===== src/rtl/nrisc_ula_pkg.sv =====
// Shared constants for the NRISC ALU issue/writeback sequencer:
// widths, ALU opcodes, flag bit positions and the sequencer state encoding.
package nrisc_ula_pkg;

  localparam int TAM_DEFAULT  = 16;
  localparam int NREG_DEFAULT = 8;
  localparam int RW_DEFAULT   = 3;

  localparam logic [3:0] OP_ADD = 4'h0;
  localparam logic [3:0] OP_SUB = 4'h1;
  localparam logic [3:0] OP_AND = 4'h2;
  localparam logic [3:0] OP_OR  = 4'h3;
  localparam logic [3:0] OP_XOR = 4'h4;
  localparam logic [3:0] OP_SHR = 4'h5;
  localparam logic [3:0] OP_SHL = 4'h6;
  localparam logic [3:0] OP_NOT = 4'h7;
  // Bit 3 of the control word turns a shift into a rotate.
  localparam logic [3:0] OP_ROT = 4'h8;

  localparam int FLG_C = 0;
  localparam int FLG_Z = 1;
  localparam int FLG_M = 2;

  typedef enum logic [1:0] {
    ST_IDLE    = 2'b00,
    ST_ISSUE   = 2'b01,
    ST_CAPTURE = 2'b10
  } seq_state_e;

endpackage


===== src/rtl/nrisc_regfile.sv =====
// General register file: NREG x TAM, one synchronous write port,
// three asynchronous read ports (operand A, operand B, debug), reset to zero.
module nrisc_regfile
  import nrisc_ula_pkg::*;
#(
  parameter int TAM  = TAM_DEFAULT,
  parameter int NREG = NREG_DEFAULT,
  parameter int RW   = RW_DEFAULT
) (
  input  logic            clk,
  input  logic            rst,
  input  logic            we_i,
  input  logic [RW-1:0]   waddr_i,
  input  logic [TAM-1:0]  wdata_i,
  input  logic [RW-1:0]   raddrA_i,
  output logic [TAM-1:0]  rdataA_o,
  input  logic [RW-1:0]   raddrB_i,
  output logic [TAM-1:0]  rdataB_o,
  input  logic [RW-1:0]   raddrDbg_i,
  output logic [TAM-1:0]  rdataDbg_o
);

  logic [TAM-1:0] regs_q [NREG];

  always_ff @(posedge clk) begin
    if (rst) begin
      for (int i = 0; i < NREG; i++) begin
        regs_q[i] <= '0;
      end
    end else if (we_i) begin
      regs_q[waddr_i] <= wdata_i;
    end
  end

  assign rdataA_o   = regs_q[raddrA_i];
  assign rdataB_o   = regs_q[raddrB_i];
  assign rdataDbg_o = regs_q[raddrDbg_i];

endmodule


===== src/rtl/nrisc_ula_seq.sv =====
// Issue/writeback sequencer for the registered NRISC ALU: reads operands from
// the register file, drives the ALU, and writes the result and flags back.
module nrisc_ula_seq
  import nrisc_ula_pkg::*;
#(
  parameter int TAM  = TAM_DEFAULT,
  parameter int NREG = NREG_DEFAULT,
  parameter int RW   = RW_DEFAULT
) (
  input  logic            clk,
  input  logic            rst,
  input  logic            instr_valid,
  output logic            instr_ready,
  input  logic [3:0]      instr_op,
  input  logic [RW-1:0]   instr_rd,
  input  logic [RW-1:0]   instr_rs,
  input  logic            ld_valid,
  output logic            ld_ready,
  input  logic [RW-1:0]   ld_addr,
  input  logic [TAM-1:0]  ld_data,
  output logic [TAM-1:0]  ULA_A,
  output logic [TAM-1:0]  ULA_B,
  output logic [3:0]      ULA_ctrl,
  input  logic [TAM-1:0]  ULA_OUT,
  input  logic [2:0]      ULA_flags,
  output logic            wb_valid,
  output logic [RW-1:0]   wb_addr,
  output logic [TAM-1:0]  wb_data,
  output logic [2:0]      flags,
  output logic            busy,
  input  logic [RW-1:0]   dbg_addr,
  output logic [TAM-1:0]  dbg_data
);

  seq_state_e     state_q, state_d;
  logic [TAM-1:0] ulaA_q, ulaB_q;
  logic [3:0]     ulaCtrl_q;
  logic [RW-1:0]  rdHold_q;
  logic [2:0]     flags_q;

  logic           instrFire;
  logic           rfWe;
  logic [RW-1:0]  rfWaddr;
  logic [TAM-1:0] rfWdata;
  logic [TAM-1:0] rdDataA, rdDataB;

  nrisc_regfile #(
    .TAM (TAM),
    .NREG(NREG),
    .RW  (RW)
  ) u_regfile (
    .clk       (clk),
    .rst       (rst),
    .we_i      (rfWe),
    .waddr_i   (rfWaddr),
    .wdata_i   (rfWdata),
    .raddrA_i  (instr_rd),
    .rdataA_o  (rdDataA),
    .raddrB_i  (instr_rs),
    .rdataB_o  (rdDataB),
    .raddrDbg_i(dbg_addr),
    .rdataDbg_o(dbg_data)
  );

  // Loads win over instructions in IDLE; the write port is shared between
  // loads (IDLE) and ALU writeback (CAPTURE), which never coincide.
  always_comb begin
    state_d     = state_q;
    instr_ready = 1'b0;
    ld_ready    = 1'b0;
    wb_valid    = 1'b0;
    instrFire   = 1'b0;
    rfWe        = 1'b0;
    rfWaddr     = ld_addr;
    rfWdata     = ld_data;
    case (state_q)
      ST_IDLE: begin
        ld_ready    = 1'b1;
        instr_ready = !ld_valid;
        rfWe        = ld_valid;
        instrFire   = instr_valid && !ld_valid;
        if (instrFire) begin
          state_d = ST_ISSUE;
        end
      end
      ST_ISSUE: begin
        state_d = ST_CAPTURE;
      end
      ST_CAPTURE: begin
        wb_valid = 1'b1;
        rfWe     = 1'b1;
        rfWaddr  = rdHold_q;
        rfWdata  = ULA_OUT;
        state_d  = ST_IDLE;
      end
      default: begin
        state_d = ST_IDLE;
      end
    endcase
  end

  always_ff @(posedge clk) begin
    if (rst) begin
      state_q   <= ST_IDLE;
      ulaA_q    <= '0;
      ulaB_q    <= '0;
      ulaCtrl_q <= '0;
      rdHold_q  <= '0;
      flags_q   <= '0;
    end else begin
      state_q <= state_d;
      if (instrFire) begin
        ulaA_q    <= rdDataA;
        ulaB_q    <= rdDataB;
        ulaCtrl_q <= instr_op;
        rdHold_q  <= instr_rd;
      end
      if (state_q == ST_CAPTURE) begin
        flags_q <= ULA_flags;
      end
    end
  end

  assign ULA_A    = ulaA_q;
  assign ULA_B    = ulaB_q;
  assign ULA_ctrl = ulaCtrl_q;
  assign wb_addr  = rdHold_q;
  assign wb_data  = ULA_OUT;
  assign flags    = flags_q;
  assign busy     = (state_q != ST_IDLE);

endmodule


===== config.mk =====
export PLATFORM = ihp-sg13g2
export DESIGN_NAME = nrisc_ula_seq
export DESIGN_NICKNAME = d
export VERILOG_FILES = /design/src/rtl/nrisc_ula_pkg.sv /design/src/rtl/nrisc_regfile.sv /design/src/rtl/nrisc_ula_seq.sv
export SDC_FILE = /design/constraint.sdc
export NUM_CORES = 1
export LEC_CHECK = 0
export ABC_AREA = 1
export CORE_MARGIN = 22
export CORE_UTILIZATION = 40
export DETAILED_ROUTE_END_ITERATION = 8
export DONT_BUFFER_PORTS = 1
export SYNTH_ARGS = -nofsm -noshare
export SYNTH_HDL_FRONTEND = slang
export SYNTH_SLANG_ARGS = --single-unit

===== constraint.sdc =====
create_clock -name clk -period 1.4 [get_ports clk]
set_clock_uncertainty 0.1 [all_clocks]
set_input_delay 0.21 -clock clk [delete_from_list [all_inputs] [get_ports clk]]
set_output_delay 0.21 -clock clk [all_outputs]
set_load 0.02 [all_outputs]

==> summary by stage, run 1 <==
Run status
The run finished, with violations left. The final reports fail on max-fanout violations, negative setup slack.

Layout
The share of post-route cells with drive strength above 1 is 15.51%. The number of fillers in the final layout is 3234. The number of nets in the final layout is slightly above 2000. 0 antenna diodes ended up in the layout. For this run, the share of the core covered by cells in the final layout is slightly below 50%.

The area added between synthesis and finish is 19.57%. Excluding fillers, the count of instances in the completed layout stands at slightly above 2000.

STA
The pin slew with the least headroom to its limit is ~320 ps. The headroom to the max-slew limit is between 80% and 90%. Setup repair after global routing could not meet its margin everywhere.

The number of max-fanout violations in the final report is 1. Setup violations remaining at the end of the flow were counted as 4. The final worst-path setup slack is -29.08 ps. The final max-slew violation count is 0.

The minimum period implied by the final worst setup slack is about 1400 ps. The number of hold violations in the final report is 0. The post-route clock period utilization is 102.1%.

Timing would allow up to approximately 0.7 GHz.

Synthesis
The xor and xnor fraction of the mapped netlist area is 0%. The number of library cell types mapped by synthesis is 24. The synthesized area divided by synthesized cell count is 12.43 µm². The total standard cell area after synthesis is approximately 21000 µm².

The top cell type's share of synthesized area is around two fifths. Summing the areas of all and, or, nand and nor instances in the mapped netlist gives just under 40% of the synthesized area. After synthesis, the share of cell area in mux cells is under 10%. Synthesis inferred ~170 register bits. The cell taking the most area after synthesis is sg13g2_dfrbpq_1.

Summing the sequential cell areas from Yosys gives 39.43% of the chip area. The cell count after synthesis is roughly 1700. The compound-cell area share of the yosys netlist is 8.268%.

For this run, the leading register cell type out of synthesis is sg13g2_dfrbpq_1. In the post-synthesis netlist, the cell with the most instances is sg13g2_nand2_1. By area, the combinational part of the netlist is dominated by simple AND/OR/NAND/NOR gates.

In the post-synthesis netlist, the biggest area contributors are sg13g2_dfrbpq_1 39%, sg13g2_nand2_1 19%, sg13g2_nand3_1 13%, sg13g2_a21oi_1 4.4%, sg13g2_inv_1 3.2%. By count the netlist is led by 574 x sg13g2_nand2_1, 309 x sg13g2_nand3_1, 172 x sg13g2_dfrbpq_1, 127 x sg13g2_inv_1, 103 x sg13g2_a21oi_1. The number of warnings issued by yosys is 1.

Die
The top-level I/O count is around 130. The effective utilization at floorplan is between 40% and 50%. The number of core rows is 60. The die height is around 280 µm.

The region available for standard cell placement spans between 50000 and 60000 µm². From left edge to right edge, the die measures around 280 µm. The die covers approximately 76000 µm². The number of tap cells added at floorplan is 0.

Setup path
The critical-path maximum fanout is 4. Setup slack on the worst reg-to-reg path comes out at 90 ps. The number of cells on the worst reg-to-reg path is 10. The worst setup path is launched from a register. The top cell family by delay on the critical path is compound AO/OA/AOI/OAI gates. Walking the worst path, the cells encountered are o21ai_1, o21ai_1, nor2_1, a21oi_2, buf_8. The arrival time at the worst endpoint is around 1100 ps. The startpoint identified for the worst register-to-register timing path is state_q[0]$_SDFFE_PP0P_. The slowest library cell on the worst path is sg13g2_dfrbpq_2. STA puts the critical path data required time at roughly 1100 ps. The type of the setup path with the least slack is register to output pin. STA classifies the critical path endpoint as an output pin. The most frequent cell on the critical path is sg13g2_o21ai_1. The largest stage delay on the critical path is about 210 ps.

The end of the worst register-to-register path is u_regfile.regs_q[0][6]$_SDFFCE_PN0P_. Together, buffers and inverters on the worst path number 1.

Route
The average vias per placed instance is ~5.8. The via total after detailed routing is ~12000. The number of routed nets with antenna violations is 0.

The wire length reported by the detailed router is 56.29 mm. The Metal3 wire length is roughly 28 mm. In the final routing, the length of wire on Metal2 measures ~25 mm. In the detailed route, the total length drawn on Metal4 is between 2 and 3 mm.

The detailed-route wire length per cell is about 28 µm. The violation count after the first detailed-routing iteration is 774. After detailed routing, the number of remaining DRC violations is 0. The length of the first detailed-routing pass in iterations is 5.

Power and ir drop
The share of total power in sequential cells is 51.9%. VDD sags by at most 0.01690 V. The clock network is responsible for roughly 39% of the overall power. The leakage dissipation is 1799 nW. The power per cell area is between 500 and 600 nW/µm². Combinational logic burns under 10% of the power. For this design the total switching power over the nets is ~2.7 mW. Net switching is 19.76% of the power. The internal cell power is between 10 and 15 mW.

Clock network
The clock net in this run drives a total of 172 sinks. The CTS clock-pin slew for the worst setup and hold paths is around 30 ps. The tree is rooted in a sg13g2_buf_8. The H-tree depth is 5. The maximum clock insertion buffer count is 3. Clock tree synthesis inserted a total of 49 buffers.

The clock reaches the later pin of the worst-skew pair after about 370 ps. TritonCTS built the clock tree.

Min path
The hold path startpoint is instr_rs[1]. The depth of the worst hold-timing path is 3. The path type of the worst min-delay path is primary input to register. For hold timing, the worst endpoint is ULA_B[5]$_SDFFE_PP0P_.

Placed design
Detailed placement finished with a half-perimeter wire length of between 40 and 50 mm. The placed cell count is ~1900. The weighted congestion at the end of routability-driven global placement is approximately 0.54. The number of input and output port buffers inserted is 0.

Run
The total of max-cap violations is 0.

GRT
Summed over all layers, the global routing overflow is 0. The global-route usage over all layers is about a tenth. Entering global routing, the biggest net connects 82 pins. The number of global-route vias before repair is between 10000 and 15000. The number of antenna violations at the first check in global routing is 0. The first global-routing pass estimated ~83 mm of wire.
## layout make-up
| type | count | area [µm²] | area share [%] |
|---|---|---|---|
| flip-flops and latches | 172 | 8497 | 33.26 |
| clock buffers | 49 | 1504 | 5.887 |
| inverters | 136 | 870.9 | 3.409 |
| multi-input cells | 1248 | 10600 | 41.50 |
| repair buffers | 223 | 2762 | 10.81 |
| tie cells | 172 | 1248 | 4.886 |
| clock inverters | 12 | 65.32 | 0.2556 |
## tightest hold or removal path, cell delays in order
cell and delay, ps:
sg13g2_nand3_1 60, sg13g2_nand2_1 90, sg13g2_a21oi_1 70
## state kept, by name (all words and copies together), names as in the netlist
name              cells
flags                 3
state_q               2
ULA_ctrl              4
wb_addr               3
ULA_A                16
ULA_B                16
u_regfile.regs_q    128
## worst max-delay path by stage
stage                     cells after the start                                    to                                  start  slack, ps
final                                         5                           dbg_data[7]   u_regfile.regs_q[1][7]$_SDFFCE_PN0P_        -30
after global routing                          7                           dbg_data[2]   u_regfile.regs_q[4][2]$_SDFFCE_PN0P_       -140
after CTS                                     8                          dbg_data[14]  u_regfile.regs_q[1][14]$_SDFFCE_PN0P_        -50
after detailed placement                      7  u_regfile.regs_q[7][8]$_SDFFCE_PN0P_                state_q[1]$_SDFFE_PP0P_        -40
after global placement                        8                           dbg_data[1]                            dbg_addr[2]        -30
after floorplan                               7                          dbg_data[11]                            dbg_addr[0]        180
## power by group through the flow
stage	Clock [mW]	Combinational, mW	Sequential, mW
floorplan	0	0.861	7.00
global placement	0	1.15	7.04
detailed placement	0	1.18	7.04
CTS	5.23	1.24	6.99
global route	5.46	1.41	7.00
finish	5.19	1.29	6.99
## layer usage
metal	vias to the layer above	global-route usage [%]	part of all wire, %
Metal1	6007	-	-
Metal4	35	0.05107	4.9
Metal2	5258	20.85	44
Metal3	470	17.41	50
Metal5	-	0.1308	0.60
## what timing repair did
item,CTS,global route
setup buffers,11,11
pin swaps,23,26
gates cloned,0,0
resized for setup,71,52
setup endpoints to repair,102,126
hold buffers,10,0
endpoints found under the hold margin,24,0
## kinds of logic (layout without fill, tap and decap cells)
| family | count (synthesis) | in the layout |
|---|---|---|
| and+or+nand+nor | 1041 | 1041 |
| DFF | 172 | 172 |
| muxes | 16 | 16 |
| buffers and inverters | 298 | 420 |
| other | 1 | 172 |
| AOI/OAI and AO/OA | 191 | 191 |
## through the flow
| stage | setup slack, ps | cell area, µm² | total power, mW | hold WS (ps) | TNS (ps) |
|---|---|---|---|---|---|
| after floorplan | 183.0 | 22610 | 7.865 | 168.5 | 0 |
| after global placement | -34.08 | 23200 | 8.192 | 179.9 | -48.63 |
| after global routing | -143.4 | 25550 | 13.87 | 5.041 | -1387 |
| after detailed placement | -43.36 | 23200 | 8.215 | 183.5 | -1115 |
| final | -29.08 | 25550 | 13.47 | 14.49 | -71.03 |
| after CTS | -54.20 | 25270 | 13.46 | 27.52 | -426.7 |
## placed cells by master (no fill, tap or decap), drive strengths merged
master       instances
nor3                 2
mux2                16
a21oi              104
nand2b              17
nor2                66
inv                148
buf                262
nor2b               39
a22oi               16
dlygate4sd3         10
tiehi              172
nand2              608
o21ai               71
nand3              309
dfrbpq             172
(Power assumes the default switching activity.)
==> inputs of run 2 (changes only) <==
clock period = 1.6 ns   (was 1.4 ns; I/O delays follow)
==> run 2 against run 1 <==
Register-to-register slack is essentially flat. Combinational power fell by 21%. The run ends with max-fanout violations unresolved. Power is 13% lower. Largest cell class unchanged. Clock-buffer cell count unchanged. Largest power group unchanged.
==> summary by stage, run 2 (synthesis results as in run 1) <==
Min path
The worst hold path terminates at ULA_A[1]$_SDFFE_PP0P_. The path type of the worst min-delay path is primary input to register. The depth of the worst hold-timing path is 5 (+2). The hold path startpoint is instr_rd[0].

STA
The final max-slew violation count is 0 (unchanged). The pin slew with the least headroom to its limit is 281.4 ps (-41.62 ps). The post-route setup TNS was 0 ps (+71.03 ps). The headroom to the max-slew limit is 88.78% (+1.7 points). The minimum period implied by the final worst setup slack is between 1500 and 2000 ps. The setup-violating endpoint count in the final report came to 0 (-4). The fmax is ~0.66 GHz.

The worst hold slack came to 52.53 ps (+38.04 ps). The post-route clock period utilization is 94.44%. The number of hold violations in the final report is 0 (unchanged). Setup repair after global routing could not meet its margin everywhere.

The number of max-fanout violations in the final report came to 1 (unchanged). The final worst-path setup slack is 88.99 ps (+118.1 ps).

Setup path
The slowest library cell on the worst path is sg13g2_dfrbpq_1. The data required time at the worst endpoint was 1750 ps (+660 ps). The end of the worst register-to-register path is u_regfile.regs_q[4][9]$_SDFFCE_PN0P_. The largest stage delay on the critical path came to 220 ps (about the same). STA classifies the critical path startpoint as a register. Walking the worst path, the cells encountered are inv_4, nand2_2, nand2_2, nand2_2, nor2_2, nand2_2, inv_8, buf_2, nand2_2, nand2_1. The slack of the worst reg-to-reg path was 90 ps (about the same).

On the critical path the largest part of the delay comes from simple AND/OR/NAND/NOR gates. The setup path with the least slack is of type register to register. The buffering stage count on the worst path with inverters included came to 3 (+2). The worst register-to-register path begins at state_q[0]$_SDFFE_PP0P_. The most frequent cell on the critical path is sg13g2_nand2_2. The endpoint class of the critical path is a register.

The number of cells traversed by the worst register-to-register path is 10 (unchanged). The arrival time at the worst endpoint is 1660 ps (+540 ps). The critical-path maximum fanout is 8 (+4).

Die
The effective utilization at floorplan is 40.81% (unchanged). The top-level I/O count is 133 (unchanged). The die height is 275.1 µm (unchanged).

The number of core rows is 60 (unchanged). The die width is 275.1 µm (unchanged). The total die area came to 75700 µm² (unchanged). The core region area is 52360 µm² (unchanged). The number of tap cells added at floorplan is 0 (unchanged).

Clock network
The worst-skew pair later-pin latency is 380 ps (about the same). TritonCTS built the clock tree. The root buffer selected by CTS is sg13g2_buf_8. The CTS clock-pin slew for the worst setup and hold paths came to 30 ps (about the same). The maximum clock insertion buffer count is 3 (unchanged). The total clock buffers created by CTS came to 49 (unchanged). The clock sink total is 172 (unchanged). The H-tree depth is 5 (unchanged).

Placed design
The placed cell count is 1892 (-1.4%). The cell area after placement came to 22560 µm² (-2.8%). The detailed-placement wirelength estimate came to 41.94 mm (-0.22%). The number of input and output port buffers inserted is 0 (unchanged).

The weighted congestion at the end of routability-driven global placement is 0.5400 (-0.28%). The worst setup slack after placement is 58.27 ps (+101.6 ps).

Route
The wire length reported by the detailed router is 55.27 mm (-1.8%). The remaining routing DRC violations is 0 (unchanged). The via total after detailed routing is 11620 (-1.2%). The average vias per placed instance was 5.900 (+0.86%). The violation count after the first detailed-routing iteration is 690 (-11%). The length of the first detailed-routing pass in iterations is 5 (unchanged). The detailed-route wire length per cell is 28.06 µm (+0.28%). The number of routed nets with antenna violations was 0 (unchanged).

Layout
The share of the core filled with cells came to 46.86% (-1.9 points). Relative to the synthesized area, the layout overhead comes to 14.83%. The number of flip-flops under the largest register name was 128 (unchanged).

The number of antenna repair diodes came to 0 (unchanged). Leaving out fill and tap cells, the most frequent cell in the layout is sg13g2_nand2_1. The number of nets in the final layout came to 2015 (-2.0%).

The area of all placed cells without fillers is 24540 µm² (-4.0%). The share of post-route cells with drive strength above 1 is 10.81% (-4.7 points). The final standard cell count with taps included and fillers excluded is 1970 (-2.1%). In the layout the commonest cells are 570 x sg13g2_nand2_1, 309 x sg13g2_nand3_1, 172 x sg13g2_tiehi, 166 x sg13g2_dfrbpq_1, 134 x sg13g2_inv_1. The register containing the most flip-flops in the final layout is u_regfile.regs_q.

GRT
The remaining global-route overflow is 0 (unchanged). The largest net degree at the start of global routing is 82 (unchanged). The global-route usage over all layers was 9.440% (-0.11 points). The number of global-route vias before repair is 11480 (-0.79%). The number of antenna violations at the first check in global routing is 0 (unchanged). The first-pass GRT wire length was 82.97 mm (-0.55%).

Run
The total of max-cap violations is 0 (unchanged).

Run status
The checks that failed: max-fanout violations. The run finished, with violations left.

Power and ir drop
The total power consumption of the routed design is 11.67 mW (-13%). The leakage dissipation is 1850 nW (+2.9%). The worst IR drop on VDD came to 0.01603 V (-5.2%). The power per cell area is 475.7 nW/µm² (-9.8%).
run 2: changes by cell type in the layout (fill, tap and decap cells not counted), moves of 6 or more:
cell	before	now
sg13g2_a21oi_2	21	13
sg13g2_inv_1	124	134
sg13g2_buf_2	44	37
sg13g2_buf_4	26	15
sg13g2_nor2_2	19	13
sg13g2_dfrbpq_2	39	6
sg13g2_dfrbpq_1	133	166
sg13g2_a21oi_1	83	91
sg13g2_nor2_1	47	53
sg13g2_buf_8	81	53
run 2: worst max path at each step:
stage,cells after the start,from,slack [ps],end
final,10,state_q[0]$_SDFFE_PP0P_,90,u_regfile.regs_q[4][9]$_SDFFCE_PN0P_
after global routing,10,state_q[0]$_SDFFE_PP0P_,-50,u_regfile.regs_q[4][9]$_SDFFCE_PN0P_
after CTS,7,u_regfile.regs_q[1][14]$_SDFFCE_PN0P_,3,dbg_data[14]
after detailed placement,8,dbg_addr[2],60,dbg_data[4]
after global placement,8,dbg_addr[2],60,dbg_data[4]
after floorplan,7,dbg_addr[0],320,dbg_data[11]
run 2: worst min-delay path, delay by kind of cell:
kind | cells | cell delay [ps]
AND/OR/NAND/NOR | 5 | 240
run 2: timing repair:
action | 4_1_cts | 5_1_grt
pin swaps | 0 | 6
endpoints found under the setup margin | 1 | 80
endpoints found under the hold margin | 23 | 3
setup buffers | 0 | 4
hold buffers | 9 | 2
resized for setup | 1 | 50
run 2: layout make-up:
class                   instances  area [µm²]
flip-flops and latches        172        8437
clock buffers                  49        1504
repair buffers                181        1916
fillers                      3212       27830
inverters                     136       823.7
tie cells                     172        1248
multi-input cells            1248       10540
clock inverters                12       65.32
run 2: report_power, final:
part,switching [mW],internal (mW)
Sequential,0.105,6.00
Combinational,0.646,0.377
Clock,1.55,2.99
run 2: layer usage:
| metal | global-route usage [%] | up-vias | wire length (µm) |
|---|---|---|---|
| Metal4 | 0.02837 | 10 | 2143 |
| Metal5 | 0.1443 | - | 138 |
| Metal3 | 17.32 | 385 | 28360 |
| Metal2 | 20.50 | 5297 | 24630 |
| Metal1 | - | 5931 | - |
==> inputs of run 3 (changes only) <==
CORE_UTILIZATION = 35   (was 40)
==> run 3 against run 2 <==
The flow finishes with violations (negative hold slack, max-fanout violations). Via count shrank 0.39%. Combinational power barely moved. First-iteration DRC count shrank 4.2%. Utilization fell by 6.6 points. Critical path type is now register to output pin.
==> summary by stage, run 3 (synthesis results as in run 1) <==
STA
The minimum period implied by the final worst setup slack came to 1506 ps (-4.974 ps). The final worst-path setup slack is 93.96 ps (+4.974 ps). The number of hold violations in the final report came to 1 (+1). The post-route clock period utilization was 94.13% (-0.31 points). The headroom to the max-slew limit is 88.67% (-0.11 points). The pin slew with the least headroom to its limit is 284.2 ps (+2.742 ps).

The setup-violating endpoint count in the final report came to 0 (unchanged). The worst hold slack is -45.14 ps (-97.66 ps). The final max-slew violation count is 0 (unchanged). The fmax is 0.6640 GHz (+0.33%). The number of max-fanout violations in the final report was 1 (unchanged).

Power and ir drop
The relative contribution of combinational cells to total power is 8.6% (-0.2 points). The worst IR drop on VDD is 0.01767 V (+10%). The switching power is 2.249 mW (-2.1%).

The share of total power in sequential cells was 52.6% (+0.3 points). The proportion of total power due to net switching was 19.37% (-0.31 points). The internal cell power was 9.359 mW (-0.16%). The leakage dissipation is 2358 nW (+27%).

The power per cell area is 475.9 nW/µm² (about the same). The part of the total power dissipated in the clock network was 38.7% (-0.2 points).

Layout
The commonest non-fill, non-tap cell in the layout is sg13g2_nand2_1. The library cells used most frequently in the layout, excluding fill and tap cells, are 572 x sg13g2_nand2_1, 309 x sg13g2_nand3_1, 172 x sg13g2_tiehi, 170 x sg13g2_dfrbpq_1, 136 x sg13g2_inv_1. The number of nets in the final layout was 2016 (+0.050%).

The number of fillers in the final layout came to 3937 (+23%). The area added between synthesis and finish is 14.16%. The number of antenna repair diodes came to 0 (unchanged). The share of post-route cells with drive strength above 1 came to 9.538% (-1.3 points). Ranked by flip-flop count, first place goes to u_regfile.regs_q.

The area of all placed cells without fillers was 24390 µm² (-0.58%). The storage element area is 8430 µm² (about the same). The footprint of the multi-input gates came to 10510 µm² (-0.34%).

The number of flip-flops under the largest register name is 128 (unchanged).

GRT
The number of global-route vias before repair is 11530 (+0.37%). The largest net degree at the start of global routing is 82 (unchanged). The first-pass GRT wire length is 84.21 mm (+1.5%). The number of antenna violations at the first check in global routing came to 1 (+1). The global-route usage over all layers was 8.716% (-0.72 points). The remaining global-route overflow is 0 (unchanged).

Die
The core region area is 60620 µm² (+16%). The total die area is 84730 µm² (+12%). The number of tap cells added at floorplan was 0 (unchanged). The number of core rows was 65 (+8.3%). The top-level I/O count is 133 (unchanged).

The effective utilization at floorplan is 35.25% (-5.6 points). The die width is 291.1 µm (+5.8%). The die height is 291.1 µm (+5.8%).

Setup path
The logic depth of the worst setup path including buffers is 4 (-6). The type of the setup path with the least slack is register to output pin. The endpoint class of the critical path is an output pin.

Walking the worst path, the cells encountered are nor2_2, buf_1, inv_1, nor2_2. The slowest library cell on the worst path is sg13g2_dfrbpq_1. In this run the worst setup path terminates at instr_ready. In this design, the critical path's most frequently occurring cell is sg13g2_nor2_2. The slack of the worst reg-to-reg path is 110 ps (+20 ps). The reg-to-reg startpoint is state_q[1]$_SDFFE_PP0P_.

The buffering stage count on the worst path with inverters included is 2 (-1). The number of cells traversed by the worst register-to-register path is 8 (-2). The data required time at the worst endpoint came to 1260 ps (-490 ps). The critical-path maximum fanout was 8 (unchanged). The end of the worst register-to-register path is u_regfile.regs_q[1][6]$_SDFFCE_PN0P_. Broken down by cell family, the worst path's largest delay share belongs to buffers and inverters. The critical path starts at state_q[1]$_SDFFE_PP0P_. The largest stage delay on the critical path is 240 ps (+20 ps).

The arrival time at the worst endpoint is 1170 ps (-490 ps). The worst setup path is launched from a register.

Route
The violation count after the first detailed-routing iteration came to 661 (-4.2%). The detailed-route wire length per cell is 28.76 µm (+2.5%). The wire length reported by the detailed router came to 56.69 mm (+2.6%).

The average vias per placed instance is 5.874 (-0.44%). The via total after detailed routing was 11580 (-0.39%). The length of the first detailed-routing pass in iterations is 5 (unchanged).

The number of routed nets with antenna violations is 0 (unchanged). The remaining routing DRC violations came to 0 (unchanged).

Clock network
The TritonCTS clock tree is built. The maximum clock insertion buffer count is 3 (unchanged). The CTS clock-pin slew for the worst setup and hold paths is 30 ps (about the same). The total clock buffers created by CTS was 49 (unchanged). The H-tree depth was 5 (unchanged). The root buffer selected by CTS is sg13g2_buf_8. The worst-skew pair later-pin latency is 380 ps (about the same). The clock sink total came to 172 (unchanged).

Placed design
The number of input and output port buffers inserted is 0 (unchanged). The weighted congestion at the end of routability-driven global placement is 0.5461 (+1.1%). The worst setup slack after placement came to 18.46 ps (-39.82 ps). The detailed-placement wirelength estimate is 43.04 mm (+2.6%).

The cell area after placement is 22480 µm² (-0.38%).

Run status
The flow ran to the end, but the final reports show violations. The checks that failed: negative hold slack, max-fanout violations.

Run
The total of max-cap violations is 0 (unchanged).

Min path
The worst hold path belongs to the class primary input to register.
-- run 3: cell count changes in the layout (fill, tap and decap cells not counted), sizes merged --
cell,delta
dlygate4sd3,-2
buf,+3
-- run 3: metrics by stage --
step	util [%]	TNS [ps]	instances	total power [mW]
2_1_floorplan	-	0	1890	6.882
3_3_place_gp	37.08	0	1895	7.082
3_5_place_dp	37.08	0	1895	7.102
4_1_cts	39.93	0	1965	11.61
5_1_grt	40.24	-1.793	1971	11.96
6_report	40.24	0	1971	11.61
-- run 3: repair_timing --
action,CTS,global route
resized for setup,3,30
endpoints found under the hold margin,23,0
hold buffers,9,0
endpoints found under the setup margin,3,121
pin swaps,0,4
setup buffers,0,4
-- run 3: power groups by stage --
stage / Clock [mW] / Combinational, mW / Sequential (mW)
global route: 4.72 / 1.11 / 6.12
detailed placement: 0 / 0.940 / 6.16
CTS: 4.53 / 0.965 / 6.11
floorplan: 0 / 0.753 / 6.13
global placement: 0 / 0.923 / 6.16
finish: 4.50 / 1.00 / 6.11
-- run 3: per-layer routing --
layer / part of all wire (%) / vias up / GRT usage, % / wire length [µm]
Metal5: 0.20 / - / 0 / 111
Metal4: 4.1 / 10 / 0.1427 / 2324
Metal3: 50 / 342 / 15.56 / 28200
Metal2: 46 / 5283 / 19.50 / 26050
Metal1: - / 5943 / - / -
-- run 3: final cells by class --
cell class	count	area share (%)
multi-input cells	1248	43.07
clock inverters	12	0.2678
inverters	136	3.347
tie cells	172	5.117
clock buffers	49	6.166
repair buffers	182	7.475
flip-flops and latches	172	34.56
-- run 3: how the worst min path moves through the flow --
stage / from / to / slack [ps] / cells past startpoint
3_5_place_dp: u_regfile.regs_q[4][9]$_SDFFCE_PN0P_ / u_regfile.regs_q[4][9]$_SDFFCE_PN0P_ / 180 / 2
5_1_grt: instr_rs[1] / ULA_B[15]$_SDFFE_PP0P_ / 40 / 3
2_1_floorplan: u_regfile.regs_q[2][11]$_SDFFCE_PN0P_ / u_regfile.regs_q[2][11]$_SDFFCE_PN0P_ / 170 / 2
3_3_place_gp: u_regfile.regs_q[3][11]$_SDFFCE_PN0P_ / u_regfile.regs_q[3][11]$_SDFFCE_PN0P_ / 180 / 2
6_report: instr_rd[2] / wb_addr[2]$_SDFFE_PP0P_ / -50 / 2
4_1_cts: instr_rd[2] / wb_addr[2]$_SDFFE_PP0P_ / 10 / 2
